### config.mk
export PLATFORM = ihp-sg13g2
export DESIGN_NAME = fifo_prog_sync
export DESIGN_NICKNAME = d
export VERILOG_FILES = /design/src/rtl/fifo_prog_sync.sv
export SDC_FILE = /design/constraint.sdc
export NUM_CORES = 1
export LEC_CHECK = 0
export BUFFER_PORTS_ARGS = -buffer_cell sg13g2_buf_2
export CORE_MARGIN = 24
export CORE_UTILIZATION = 54
export DETAILED_ROUTE_END_ITERATION = 8
export PLACE_DENSITY = 0.78
export SYNTH_ARGS = -nofsm -noshare
export SYNTH_HDL_FRONTEND = slang
export SYNTH_SLANG_ARGS = --single-unit
### constraint.sdc
create_clock -name clk -period 1.16 [get_ports clk]
set_input_delay 0.116 -clock clk [delete_from_list [all_inputs] [get_ports clk]]
set_output_delay 0.116 -clock clk [all_outputs]
set_load 0.02 [all_outputs]
### src/rtl/fifo_prog_sync.sv
// Synchronous FIFO with programmable almost-full/almost-empty thresholds,
// selectable FWFT read mode, synchronous flush and read-data valid strobe.
module fifo_prog_sync #(
  parameter int DATA_WIDTH = 8,
  parameter int DEPTH      = 16,
  parameter int FWFT       = 0,
  localparam int CNT_WIDTH = $clog2(DEPTH) + 1
) (
  input  logic                  clk,
  input  logic                  rst,
  input  logic                  clr,
  input  logic                  wr_enb,
  input  logic [DATA_WIDTH-1:0] fifo_in,
  input  logic                  rd_enb,
  output logic [DATA_WIDTH-1:0] fifo_out,
  output logic                  rd_valid,
  input  logic [CNT_WIDTH-1:0]  pf_thresh,
  input  logic [CNT_WIDTH-1:0]  pe_thresh,
  output logic                  full,
  output logic                  empty,
  output logic                  p_full,
  output logic                  p_empty,
  output logic                  overflow,
  output logic                  underflow,
  output logic [CNT_WIDTH-1:0]  f_counter
);

  localparam int ADDR_W = $clog2(DEPTH);

  logic [DATA_WIDTH-1:0] mem_q [DEPTH];

  logic [ADDR_W-1:0]    wr_ptr_q, wr_ptr_d;
  logic [ADDR_W-1:0]    rd_ptr_q, rd_ptr_d;
  logic [CNT_WIDTH-1:0] cnt_q, cnt_d;
  logic                 ovf_q, ovf_d;
  logic                 unf_q, unf_d;
  logic                 wr_acc, rd_acc;

  assign full    = (cnt_q == CNT_WIDTH'(DEPTH));
  assign empty   = (cnt_q == '0);
  assign p_full  = (cnt_q >= pf_thresh);
  assign p_empty = (cnt_q <= pe_thresh);

  assign wr_acc = wr_enb & ~full;
  assign rd_acc = rd_enb & ~empty;

  assign f_counter = cnt_q;
  assign overflow  = ovf_q;
  assign underflow = unf_q;

  always_comb begin
    wr_ptr_d = wr_ptr_q;
    rd_ptr_d = rd_ptr_q;
    cnt_d    = cnt_q;
    ovf_d    = wr_enb & full;
    unf_d    = rd_enb & empty;
    if (clr) begin
      wr_ptr_d = '0;
      rd_ptr_d = '0;
      cnt_d    = '0;
      ovf_d    = 1'b0;
      unf_d    = 1'b0;
    end else begin
      if (wr_acc) wr_ptr_d = wr_ptr_q + ADDR_W'(1);
      if (rd_acc) rd_ptr_d = rd_ptr_q + ADDR_W'(1);
      unique case ({wr_acc, rd_acc})
        2'b10:   cnt_d = cnt_q + CNT_WIDTH'(1);
        2'b01:   cnt_d = cnt_q - CNT_WIDTH'(1);
        default: cnt_d = cnt_q;
      endcase
    end
  end

  always_ff @(posedge clk or posedge rst) begin
    if (rst) begin
      wr_ptr_q <= '0;
      rd_ptr_q <= '0;
      cnt_q    <= '0;
      ovf_q    <= 1'b0;
      unf_q    <= 1'b0;
    end else begin
      wr_ptr_q <= wr_ptr_d;
      rd_ptr_q <= rd_ptr_d;
      cnt_q    <= cnt_d;
      ovf_q    <= ovf_d;
      unf_q    <= unf_d;
    end
  end

  // Storage is deliberately not reset
  always_ff @(posedge clk) begin
    if (wr_acc && !clr) mem_q[wr_ptr_q] <= fifo_in;
  end

  if (FWFT == 0) begin : g_std
    logic [DATA_WIDTH-1:0] dout_q;
    logic                  vld_q;

    always_ff @(posedge clk or posedge rst) begin
      if (rst) begin
        dout_q <= '0;
        vld_q  <= 1'b0;
      end else if (clr) begin
        dout_q <= '0;
        vld_q  <= 1'b0;
      end else if (rd_acc) begin
        dout_q <= mem_q[rd_ptr_q];
        vld_q  <= 1'b1;
      end else begin
        vld_q  <= 1'b0;
      end
    end

    assign fifo_out = dout_q;
    assign rd_valid = vld_q;
  end else begin : g_fwft
    assign fifo_out = mem_q[rd_ptr_q];
    assign rd_valid = ~empty;
  end

endmodule

## Yosys cells after proc, flatten, opt, wreduce, memory -nomap -nowiden

Memories as Yosys holds them, arrays and structs flattened.
Index checks and enable logic that the tools add are counted.

- Bits in latches: 0
- Input bits: 23
- Word-level logic and storage cells: 43
- Output and inout bits: 20
- RAM bits: 128
- Memories kept: 1
- ROM bits: 0
- Flip-flop bits (word level): 24

Memory list:

| memory | words | width | read ports | clocked after Yosys merged registers in | write ports | RTL line | source |
|---|---|---|---|---|---|---|---|
| mem_q | 16 | 8 | 1 | 0 | 1 | 30 | `logic [DATA_WIDTH-1:0] mem_q [DEPTH];` |

- Bitwise operators: 6
- Mux-type cells: 14
- Equality and inequality tests: 3
- Reductions and logical operators: 6
- Add/sub/neg operators: 4
- $lt $le $gt $ge: 2
- Div/mod/pow operators: 0
- Shift operators: 0
- $mul: 0

Operator list:

| operator | count |
|---|---|
| 4-bit 2-to-1 mux | 4 |
| 8-bit 2-to-1 mux | 2 |
| 5-bit case mux with 2 select lines | 1 |
| 4-bit by 1-bit adder with 4-bit output, second input constant | 2 |
| 1-bit 2-to-1 mux | 6 |
| 5-bit by 1-bit adder with 5-bit output, second input constant | 1 |
| 5-bit == test, second input constant | 1 |
| 5-bit greater-or-equal comparator | 1 |
| 5-bit <= comparator | 1 |
| 5-bit logical NOT | 1 |
| 5-bit 2-to-1 mux | 1 |
| 5-bit by 1-bit subtractor with 5-bit output, second input constant | 1 |
| 1-bit bitwise AND | 4 |
| 2-bit nonzero test | 2 |
| 3-bit nonzero test | 1 |
| 2-bit by 1-bit == test with 1-bit output, second input constant | 1 |
| 2-bit == test, second input constant | 1 |
| 1-bit NOT | 2 |
| 1-bit logical AND | 1 |
| 1-bit logical NOT | 1 |

## Longest topological paths before layout

Gate-level depths: netlist of run 1.

- Depth in word-level cells: 6
- Mapped depth: 8
- Depth with buffers taken out: 4

## Worst setup path before layout of run 1

OpenSTA, ideal clock, no wires.

- Path kind: reg-to-reg
- Start point: register cnt_q[0] (netlist: f_counter[0])
- End point: memory mem_q[11][0]
- Period minus slack after synthesis: 1282 ps
- Setup slack: -122 ps
- Arrival time: 1163 ps
- Cell stages (with the launch flop): 8
- Path buffers: 3
- Library setup time: 119 ps
- Required time: 1041 ps
- Path through: dfrbpq_1 -> buf_8 -> or4_1 -> buf_4 -> o21ai_1 -> nor3_2 -> buf_8 -> mux2_1

- Word-level cells in the longest chain between the ends: 6

RTL lines:

| element | RTL line | source |
|---|---|---|
| start, declared | 34 | `logic [CNT_WIDTH-1:0] cnt_q, cnt_d;` |
| start signal, assigned | 84 | `cnt_q <= cnt_d;` |
| 5-bit == test | 39 | `assign full = (cnt_q == CNT_WIDTH'(DEPTH));` |
| 1-bit NOT | 44 | `assign wr_acc = wr_enb & ~full;` |
| 1-bit bitwise AND | 44 |  |
| 1-bit logical AND | 92 | `if (wr_acc && !clr) mem_q[wr_ptr_q] <= fifo_in;` |
| 1-bit 2-to-1 mux | 92 |  |
| 1-bit 2-to-1 mux (not written as such) | 92 |  |
| end, declared | 30 |  |

No other way between the ends.

## Final worst setup path of run 1

- Start point: register cnt_q[0] (netlist: f_counter[0])
- End point: output port p_empty

- Word-level cells in the longest chain between the ends: 1

RTL lines:

| element | RTL line | source |
|---|---|---|
| 5-bit <= comparator | 42 | `assign p_empty = (cnt_q <= pe_thresh);` |
| end, declared | 22 | `output logic p_empty,` |

No other way between the ends.

==> results.py, run 1 <==
metrics = {
    "run_status": {
        "status": "complete, but fails checks",
        "violations": "fanout limit, setup timing",
    },
    "timing": {
        "timing.slew.headroom_pct": 89.3,
        "layout_min_cycle_time_ns": 1.37,
        "timing.final.crit_share_pct": 118,
        "drv_fanout": 1,
        "holdWs_ns": 0.0226,
        "rsz0062_at_grt": "yes",
        "worst_slack_ns": -0.206,
        "hold_viol": 0,
        "worst_slew_pin_slew_ns": 0.268,
        "setup_viol": 148,
        "slew_violations": 0,
        "fin_skew_ns": 0.00704,
        "clock.fmax_mhz": 732,
    },
    "cells_and_area": {
        "final_util_pct": 71.3,
        "layout-drive-gt1-share_pct": 21.1,
        "syn2layout_area_growth_pct": 29.3,
        "nets": 851,
        "fill_cells": 968,
        "antenna_cells": 0,
    },
    "power_and_ir_drop": {
        "p_seq_share_pct": 49.3,
        "switching_power_mw": 3.02,
        "power_mw": 16.2,
        "p_leak_nw": 594,
        "swShare_pct": 18.7,
        "p_clk_share_pct": 36.6,
        "p_int_mw": 13.1,
        "power_density_nw_per_um2": 929,
        "power_frac_comb_pct": 14.1,
        "ir_drop_mv": 5.69,
    },
    "clock_network": {
        "cts_made_buffers": 49,
        "root_buffer": "buf_8",
        "clockBufferDepth": 3,
        "htree_levels": 5,
        "cts_tree": "done",
        "clock-sinks": 152,
        "clk_latency_ns": 0.37,
        "clk_pin_slew_worst_paths_ns": 0.02,
    },
    "global_route": {
        "grt_max_degree": 17,
        "grt_pass1_vias": 5461,
        "grt_pass1_wl_um": 39400,
        "grt_usage_pct": 8.20,
        "grt-ovfl-total": 0,
        "antenna_found_initial": 0,
    },
    "synth": {
        "yosysMostFrequentCell": "dfrbpq_1",
        "ys_types": 30,
        "synthSimpleGateAreaFrac_pct": 7.59,
        "synth_comb_area_leader": "multiplexers",
        "synth_xor_area_share_pct": 0.216,
        "yosysTopAreaCell": "dfrbpq_1",
        "ys.flop_type": "dfrbpq_1",
        "seq_area_frac_synth_pct": 55.3,
        "synth-seq-cells": 152,
        "postSynthCellCount": 554,
        "synth_top_cell_area_share_pct": 55.3,
        "ys_top_cells_by_area": "dfrbpq_1 (55%), mux2_1 (18%), mux4_1 (9.1%), buf_8 (1.9%), buf_1 (1.9%)",
        "syn-mean-instance-area_sq_um": 24.3,
        "synth-compound-area-share_pct": 4.34,
        "synth_mux_area_share_pct": 27.0,
        "syn_area_sq_um": 13500,
        "yosysWarnings": 1,
        "synth_top_cells_by_count": "dfrbpq_1 (152), mux2_1 (133), buf_1 (35)",
    },
    "placed_design": {
        "dp_hpwl_um": 18000,
        "place_ws_ns": -0.00473,
        "gp_congestion": 0.519,
        "portBuffers": 42,
    },
    "drt": {
        "ant_nets": 0,
        "vias_per_cell": 6.24,
        "dr.first_iter.drc_count": 343,
        "drc": 0,
        "wl_um": 25700,
        "wl_per_cell_um": 30.9,
        "vias": 5204,
        "first_pass_iters": 5,
    },
    "floorplanning": {
        "start_util_pct": 55.2,
        "die_y_um": 206,
        "tap_cells": 0,
        "die_width_um": 206,
        "die-area_sq_um": 42400,
        "ioPinCount": 43,
        "coreArea_sq_um": 24400,
        "rows": 41,
    },
    "worst_setup_path": {
        "cp-start-kind": "register",
        "crit_chain": "buf_8 > nor2b_2 > a221oi_1 > o21ai_1 > nand4_1 > buf_2",
        "worst-setup-path-type": "register to primary output",
        "path_max_fanout": 3,
        "cp.required_ns": 1.04,
        "arrival_ns": 1.25,
        "cp_slowest_cell": "dfrbpq_2",
        "cp_slowest_stage_delay_ns": 0.20,
        "crit_path_end_kind": "primary output",
    },
    "min_path": {
        "hold_path.class": "input pin to asynchronous set/reset pin",
    },
    "job": {
        "max-cap-violations": 0,
    },
}
## cell usage in the layout, fill, tap and decap left out, types with 5 or more instances in the layout
master,count
dfrbpq_1,147
mux2_1,133
tiehi,128
buf_8,73
buf_1,55
buf_2,53
mux4_1,32
nand3_1,18
buf_16,18
nor2_1,17
a22oi_1,16
inv_1,15
nor2b_1,13
o21ai_1,10
nand2b_1,10
a21o_1,9
a21oi_1,8
nand2_1,8
dlygate4sd3_1,7
nand2_2,6
a21oi_2,6
nand4_1,6
nor3_1,6
nor4_2,5
a221oi_1,5
dfrbpq_2,5
## metrics by stage
stage | cell area (sq um) | cells | setup TNS [ns]
finish | 17400 | 834 | -12.86
global route | 17400 | 834 | -21.52
CTS | 17200 | 825 | -2.80
detailed placement | 15200 | 749 | -0.0124
global placement | 15200 | 749 | 0
floorplan | 14400 | 681 | -5.48
## per-layer routing
layer	global-route usage, %	routed length (um)
Metal5	0	0
Metal4	0.230	914
Metal3	12.2	11000
Metal2	21.4	13900
## logic make-up after synthesis
| kind of cell | after synthesis |
|---|---|
| xor gates and xnor gates | 2 |
| and+or+nand+nor | 109 |
| muxes | 165 |
| other | 1 |
| DFF | 152 |
| AOI/OAI and AO/OA | 54 |
| buffers and inverters | 71 |
## critical path: cells and delay by family (launching register included)
kind / cells / cell delay, ns
AND/OR/NAND/NOR: 2 / 0.24
AO/OA/AOI/OAI: 2 / 0.23
flip-flops: 1 / 0.20
buffers and inverters: 2 / 0.21
## what timing repair did
action / in CTS / in global routing
endpoints found under the setup margin: 33 / 148
setup buffers: 13 / 10
hold buffers: 7 / 0
endpoints found under the hold margin: 12 / 0
pin swaps: 15 / 20
gates resized for setup: 32 / 24
cloned: 0 / 0
## power by group through the flow
stage	Clock (mW)	Combinational (mW)	Sequential, mW
global route	6.20	2.45	7.99
CTS	5.94	2.02	7.96
finish	5.91	2.29	7.96
floorplan	0	1.24	7.97
global placement	0	1.73	7.99
detailed placement	0	1.77	8.01
## layout make-up
class	instances	area [sq um]	area share, %
clock buffer	49	1500	8.65
clock inverter	8	43.5	0.250
inverter	8	45.4	0.261
multi-input combinational	330	5360	30.8
sequential	152	7460	42.9
tie	128	929	5.34
timing repair buffer	159	2060	11.8
## registers in the layout (all words and copies together), names as in the netlist
register,flops
fifo_out,8
underflow,1
rd_ptr_q,4
overflow,1
rd_valid,1
f_counter,5
mem_q,128
wr_ptr_q,4
## worst paths after layout
path                                    from           to  slack [ns]  cells after the start
worst max-delay path            f_counter[0]      p_empty       -0.21                      6
worst min-delay path                     rst     rd_valid        0.02                      2
worst max register to register  f_counter[1]  fifo_out[5]       -0.14                      8
worst min register to register   fifo_out[3]  fifo_out[3]        0.31                      2
max in group asynchronous                rst  fifo_out[5]        0.80                      3
min in group clk                         clr  wr_ptr_q[2]        0.03                      3
Note: power is estimated with default switching activity, not from simulation.
==> run 2: changes to the inputs <==
- HOLD_SLACK_MARGIN: not set -> 0.05
==> results.py, run 2 (synthesis gave the netlist of run 1 again) <==
metrics = {
    "timing": {
        "layout_min_cycle_time_ns": 1.37,
        "worst_slew_pin_slew_ns": 0.270,
        "holdWs_ns": 0.107,
        "fin_skew_ns": 0.00686,
        "timing.final.crit_share_pct": 118,
        "drv_fanout": 1,
        "setup_viol": 148,
        "rsz0062_at_grt": "yes",
        "timing.slew.headroom_pct": 89.2,
        "hold_viol": 0,
        "slew_violations": 0,
        "worst_slack_ns": -0.208,
        "clock.fmax_mhz": 731,
    },
    "job": {
        "max-cap-violations": 0,
    },
    "global_route": {
        "antenna_found_initial": 0,
        "grt_max_degree": 17,
        "grt_pass1_wl_um": 39400,
        "grt_pass1_vias": 5472,
        "grt-ovfl-total": 0,
        "grt_usage_pct": 8.20,
    },
    "cells_and_area": {
        "layout-drive-gt1-share_pct": 21.1,
        "nets": 853,
        "fill_cells": 967,
        "largest_register_ffs": 128,
        "final_util_pct": 71.4,
        "mostFrequentLayoutCell": "dfrbpq_1",
        "largest_register": "mem_q",
        "antenna_cells": 0,
        "syn2layout_area_growth_pct": 29.5,
        "final_cell_mix": "dfrbpq_1 (147), mux2_1 (133), tiehi (128), buf_8 (73), buf_1 (55)",
    },
    "placed_design": {
        "portBuffers": 42,
        "place_ws_ns": -0.00473,
        "dp_hpwl_um": 18000,
        "gp_congestion": 0.519,
    },
    "drt": {
        "ant_nets": 0,
        "drc": 0,
        "wl_um": 25700,
        "wl_per_cell_um": 30.8,
        "dr.first_iter.drc_count": 326,
        "vias_per_cell": 6.20,
        "first_pass_iters": 5,
        "vias": 5180,
    },
    "clock_network": {
        "htree_levels": 5,
        "clk_pin_slew_worst_paths_ns": 0.02,
        "cts_made_buffers": 49,
        "clockBufferDepth": 3,
        "cts_tree": "done",
        "clock-sinks": 152,
        "root_buffer": "buf_8",
        "clk_latency_ns": 0.37,
    },
    "floorplanning": {
        "die_width_um": 206,
        "rows": 41,
        "tap_cells": 0,
        "die-area_sq_um": 42400,
        "die_y_um": 206,
        "ioPinCount": 43,
        "coreArea_sq_um": 24400,
        "start_util_pct": 55.2,
    },
    "worst_setup_path": {
        "cp.required_ns": 1.04,
        "path_max_fanout": 3,
        "crit_path_end_kind": "primary output",
        "cp-start-kind": "register",
        "arrival_ns": 1.25,
        "worst-setup-path-type": "register to primary output",
    },
    "run_status": {
        "status": "complete, but fails checks",
        "violations": "fanout limit, setup timing",
    },
    "power_and_ir_drop": {
        "p_seq_share_pct": 49.2,
        "ir_drop_mv": 5.69,
        "swShare_pct": 18.7,
        "p_int_mw": 13.1,
        "power_frac_comb_pct": 14.2,
        "power_density_nw_per_um2": 928,
        "p_leak_nw": 593,
        "power_mw": 16.2,
        "p_clk_share_pct": 36.6,
        "switching_power_mw": 3.02,
    },
    "min_path": {
        "hold_path.class": "input pin to register",
    },
}
run 2: changes by cell type in the layout (fill, tap and decap cells not counted), sizes merged:
cell	change
dlygate4sd3	+2
run 2: worst max-delay path, cell delays in order, from the launching register on:
cell	delay (ns)
dfrbpq_2	0.20
buf_8	0.08
nor2b_2	0.10
a221oi_1	0.10
o21ai_1	0.13
nand4_1	0.14
buf_2	0.13
run 2: final timing paths:
kind | cells past startpoint | endpoint | from | slack, ns
worst min-delay path | 4 | underflow | rd_enb | 0.11
max in group asynchronous | 4 | fifo_out[5] | rst | 0.42
worst max register to register | 8 | fifo_out[5] | f_counter[1] | -0.14
worst min register to register | 2 | fifo_out[3] | fifo_out[3] | 0.31
worst max-delay path | 6 | p_empty | f_counter[0] | -0.21
min in group asynchronous | 3 | rd_valid | rst | 0.40
run 2: routing by layer:
layer	share of wire (%)	vias to the layer above	wire (um)	global-route usage [%]
Metal1	-	2611	-	-
Metal2	54	2419	13800	21.4
Metal3	42	150	10900	12.2
Metal4	3.9	0	997	0.230
Metal5	0	-	0	0
run 2: power groups by stage:
| stage | combinational [mW] | sequential (mW) | clock [mW] |
|---|---|---|---|
| after floorplan | 1.24 | 7.97 | 0 |
| after global placement | 1.73 | 7.99 | 0 |
| after detailed placement | 1.77 | 8.01 | 0 |
| after CTS | 2.02 | 7.96 | 5.94 |
| after global routing | 2.46 | 7.99 | 6.20 |
| final | 2.29 | 7.96 | 5.91 |
run 2: per-stage QoR:
step           cells  TNS (ns)  cell area (sq um)
6_report         836    -12.83              17400
3_5_place_dp     749   -0.0124              15200
2_1_floorplan    681     -5.48              14400
5_1_grt          836    -21.52              17400
3_3_place_gp     749         0              15200
4_1_cts          827     -2.80              17200
run 2: layout make-up:
type | instances | area, sq um | share of cell area (%)
clock buffers | 49 | 1500 | 8.63
clock inverters | 8 | 43.5 | 0.250
repair buffers | 161 | 2090 | 12.0
multi-input cells | 330 | 5360 | 30.8
flip-flops and latches | 152 | 7460 | 42.8
tie cells | 128 | 929 | 5.33
inverters | 8 | 45.4 | 0.260
run 2: what timing repair did:
| action | CTS | global route |
|---|---|---|
| resized for setup | 32 | 24 |
| endpoints found under the setup margin | 33 | 148 |
| hold buffers | 9 | 0 |
| pin swaps | 15 | 20 |
| setup buffers | 13 | 10 |
| cloned | 0 | 0 |
| endpoints found under the hold margin | 20 | 0 |
==> run 3: changes to the inputs <==
- CORE_UTILIZATION: 54 -> 55
- CTS_BUF_LIST: not set -> sg13g2_buf_8
- PLACE_DENSITY: 0.78 -> 0.79
==> results.py, run 3 (synthesis gave the netlist of run 1 again) <==
metrics = {
    "run_status": {
        "status": "complete, but fails checks",
        "violations": "fanout limit, setup timing",
    },
    "worst_setup_path": {
        "path_max_fanout": 6,
        "arrival_ns": 1.18,
        "crit_chain": "buf_8 > buf_16 > nor2b_2 > a221oi_1 > o21ai_1 > nand4_1 > buf_2",
        "cp-start-kind": "register",
        "cp.required_ns": 1.04,
        "path_delay_family": "compound AO/OA/AOI/OAI gates",
        "worst-setup-path-type": "register to primary output",
        "cp_slowest_cell": "a221oi_1",
        "cp_slowest_stage_delay_ns": 0.21,
        "path_buf_inv": 3,
        "crit_path_end_kind": "primary output",
    },
    "power_and_ir_drop": {
        "swShare_pct": 19.0,
        "p_seq_share_pct": 52.8,
        "power_frac_comb_pct": 15.7,
        "switching_power_mw": 2.85,
        "p_int_mw": 12.2,
        "p_clk_share_pct": 31.5,
        "power_density_nw_per_um2": 881,
        "p_leak_nw": 555,
        "ir_drop_mv": 9.69,
    },
    "timing": {
        "slew_violations": 0,
        "setup_viol": 134,
        "layout_min_cycle_time_ns": 1.30,
        "worst_slew_pin_slew_ns": 0.263,
        "rsz0062_at_grt": "yes",
        "worst_slack_ns": -0.140,
        "timing.final.crit_share_pct": 112,
        "timing.slew.headroom_pct": 89.5,
        "drv_fanout": 1,
        "fin_skew_ns": 0.00955,
        "hold_viol": 0,
        "clock.fmax_mhz": 769,
    },
    "cells_and_area": {
        "mostFrequentLayoutCell": "dfrbpq_1",
        "antenna_cells": 0,
        "fill_cells": 929,
        "final_util_pct": 72.2,
        "nets": 850,
        "largest_register": "mem_q",
        "largest_register_ffs": 128,
        "syn2layout_area_growth_pct": 26.6,
        "final_cell_mix": "dfrbpq_1 (148), mux2_1 (133), tiehi (128), buf_8 (85)",
        "final_area_sq_um": 17000,
        "layout-drive-gt1-share_pct": 21.0,
    },
    "floorplanning": {
        "start_util_pct": 57.1,
        "ioPinCount": 43,
        "coreArea_sq_um": 23600,
        "die_width_um": 204,
        "tap_cells": 0,
        "die-area_sq_um": 41800,
        "die_y_um": 204,
        "rows": 40,
    },
    "job": {
        "max-cap-violations": 0,
    },
    "global_route": {
        "antenna_found_initial": 0,
        "grt_usage_pct": 8.44,
        "grt_max_degree": 17,
        "grt-ovfl-total": 0,
        "grt_pass1_wl_um": 40000,
        "grt_pass1_vias": 5579,
    },
    "placed_design": {
        "dpl_cell_area_sq_um": 15200,
        "gp_congestion": 0.524,
        "portBuffers": 42,
        "dp_hpwl_um": 18100,
    },
    "drt": {
        "drc": 0,
        "dr.first_iter.drc_count": 420,
        "wl_um": 26400,
        "first_pass_iters": 4,
        "vias": 5236,
        "wl_per_cell_um": 31.7,
        "ant_nets": 0,
        "vias_per_cell": 6.29,
    },
    "clock_network": {
        "clk_latency_ns": 0.31,
        "cts_made_buffers": 49,
        "clock-sinks": 152,
        "root_buffer": "buf_8",
        "clockBufferDepth": 3,
        "clk_pin_slew_worst_paths_ns": 0.03,
        "htree_levels": 5,
        "cts_tree": "done",
    },
    "min_path": {
        "hold_path.class": "input pin to asynchronous set/reset pin",
    },
}
[run 3: layer usage]
metal   track usage (%)  up-vias  wire length (um)
Metal1                -     2602                 -
Metal4            0.516        0              1280
Metal2             21.3     2457             13900
Metal5                0        -                 0
Metal3             12.9      177             11300
[run 3: worst register-to-register path: stages (launching register included)]
cell and delay, ns:
dfrbpq_2 0.19, buf_1 0.07, or4_1 0.26, buf_8 0.11, o21ai_1 0.11, buf_4 0.16, buf_8 0.09, a21o_1 0.08
a21oi_1 0.08
[run 3: cell type report]
cell class              count  area, sq um  share of cell area [%]
clock inverters             8         43.5                   0.256
clock buffers              49         1160                    6.78
tie cells                 128          929                    5.45
inverters                   8         43.5                   0.256
repair buffers            158         2070                    12.1
multi-input cells         330         5350                    31.4
flip-flops and latches    152         7450                    43.7
[run 3: final timing paths]
path                              start      endpoint  slack [ns]  cells after the start
max in group asynchronous           rst   rd_ptr_q[3]        0.69                      3
max                        f_counter[0]       p_empty       -0.14                      7
max reg2reg                f_counter[1]   fifo_out[3]       -0.11                      8
min                                 rst  f_counter[3]        0.13                      2
min in group clk                 rd_enb  f_counter[3]        0.15                      4
min reg2reg                 fifo_out[5]   fifo_out[5]        0.31                      2
[run 3: power groups by stage]
stage	clock network [mW]	registers [mW]	logic [mW]
2_1_floorplan	0	7.97	1.24
3_3_place_gp	0	7.96	1.77
3_5_place_dp	0	7.97	1.83
4_1_cts	4.75	7.93	2.08
5_1_grt	5.00	7.96	2.50
6_report	4.73	7.93	2.35
[run 3: what timing repair did]
item | CTS | global route
endpoints found under the setup margin | 145 | 150
hold buffers | 5 | 0
gates resized for setup | 35 | 24
endpoints found under the hold margin | 5 | 0
setup buffers | 14 | 4
pin swaps | 19 | 19
[run 3: metrics by stage]
stage	hold slack, ns	power [mW]	setup slack (ns)	std cells	TNS [ns]
3_5_place_dp	0.298	9.80	-0.190	753	-11.16
4_1_cts	0.110	14.8	-0.166	829	-2.71
2_1_floorplan	0.298	9.20	-0.0848	681	-5.48
5_1_grt	0.131	15.5	-0.212	833	-12.61
3_3_place_gp	0.298	9.73	-0.181	753	-6.74
6_report	0.134	15.0	-0.140	833	-5.16
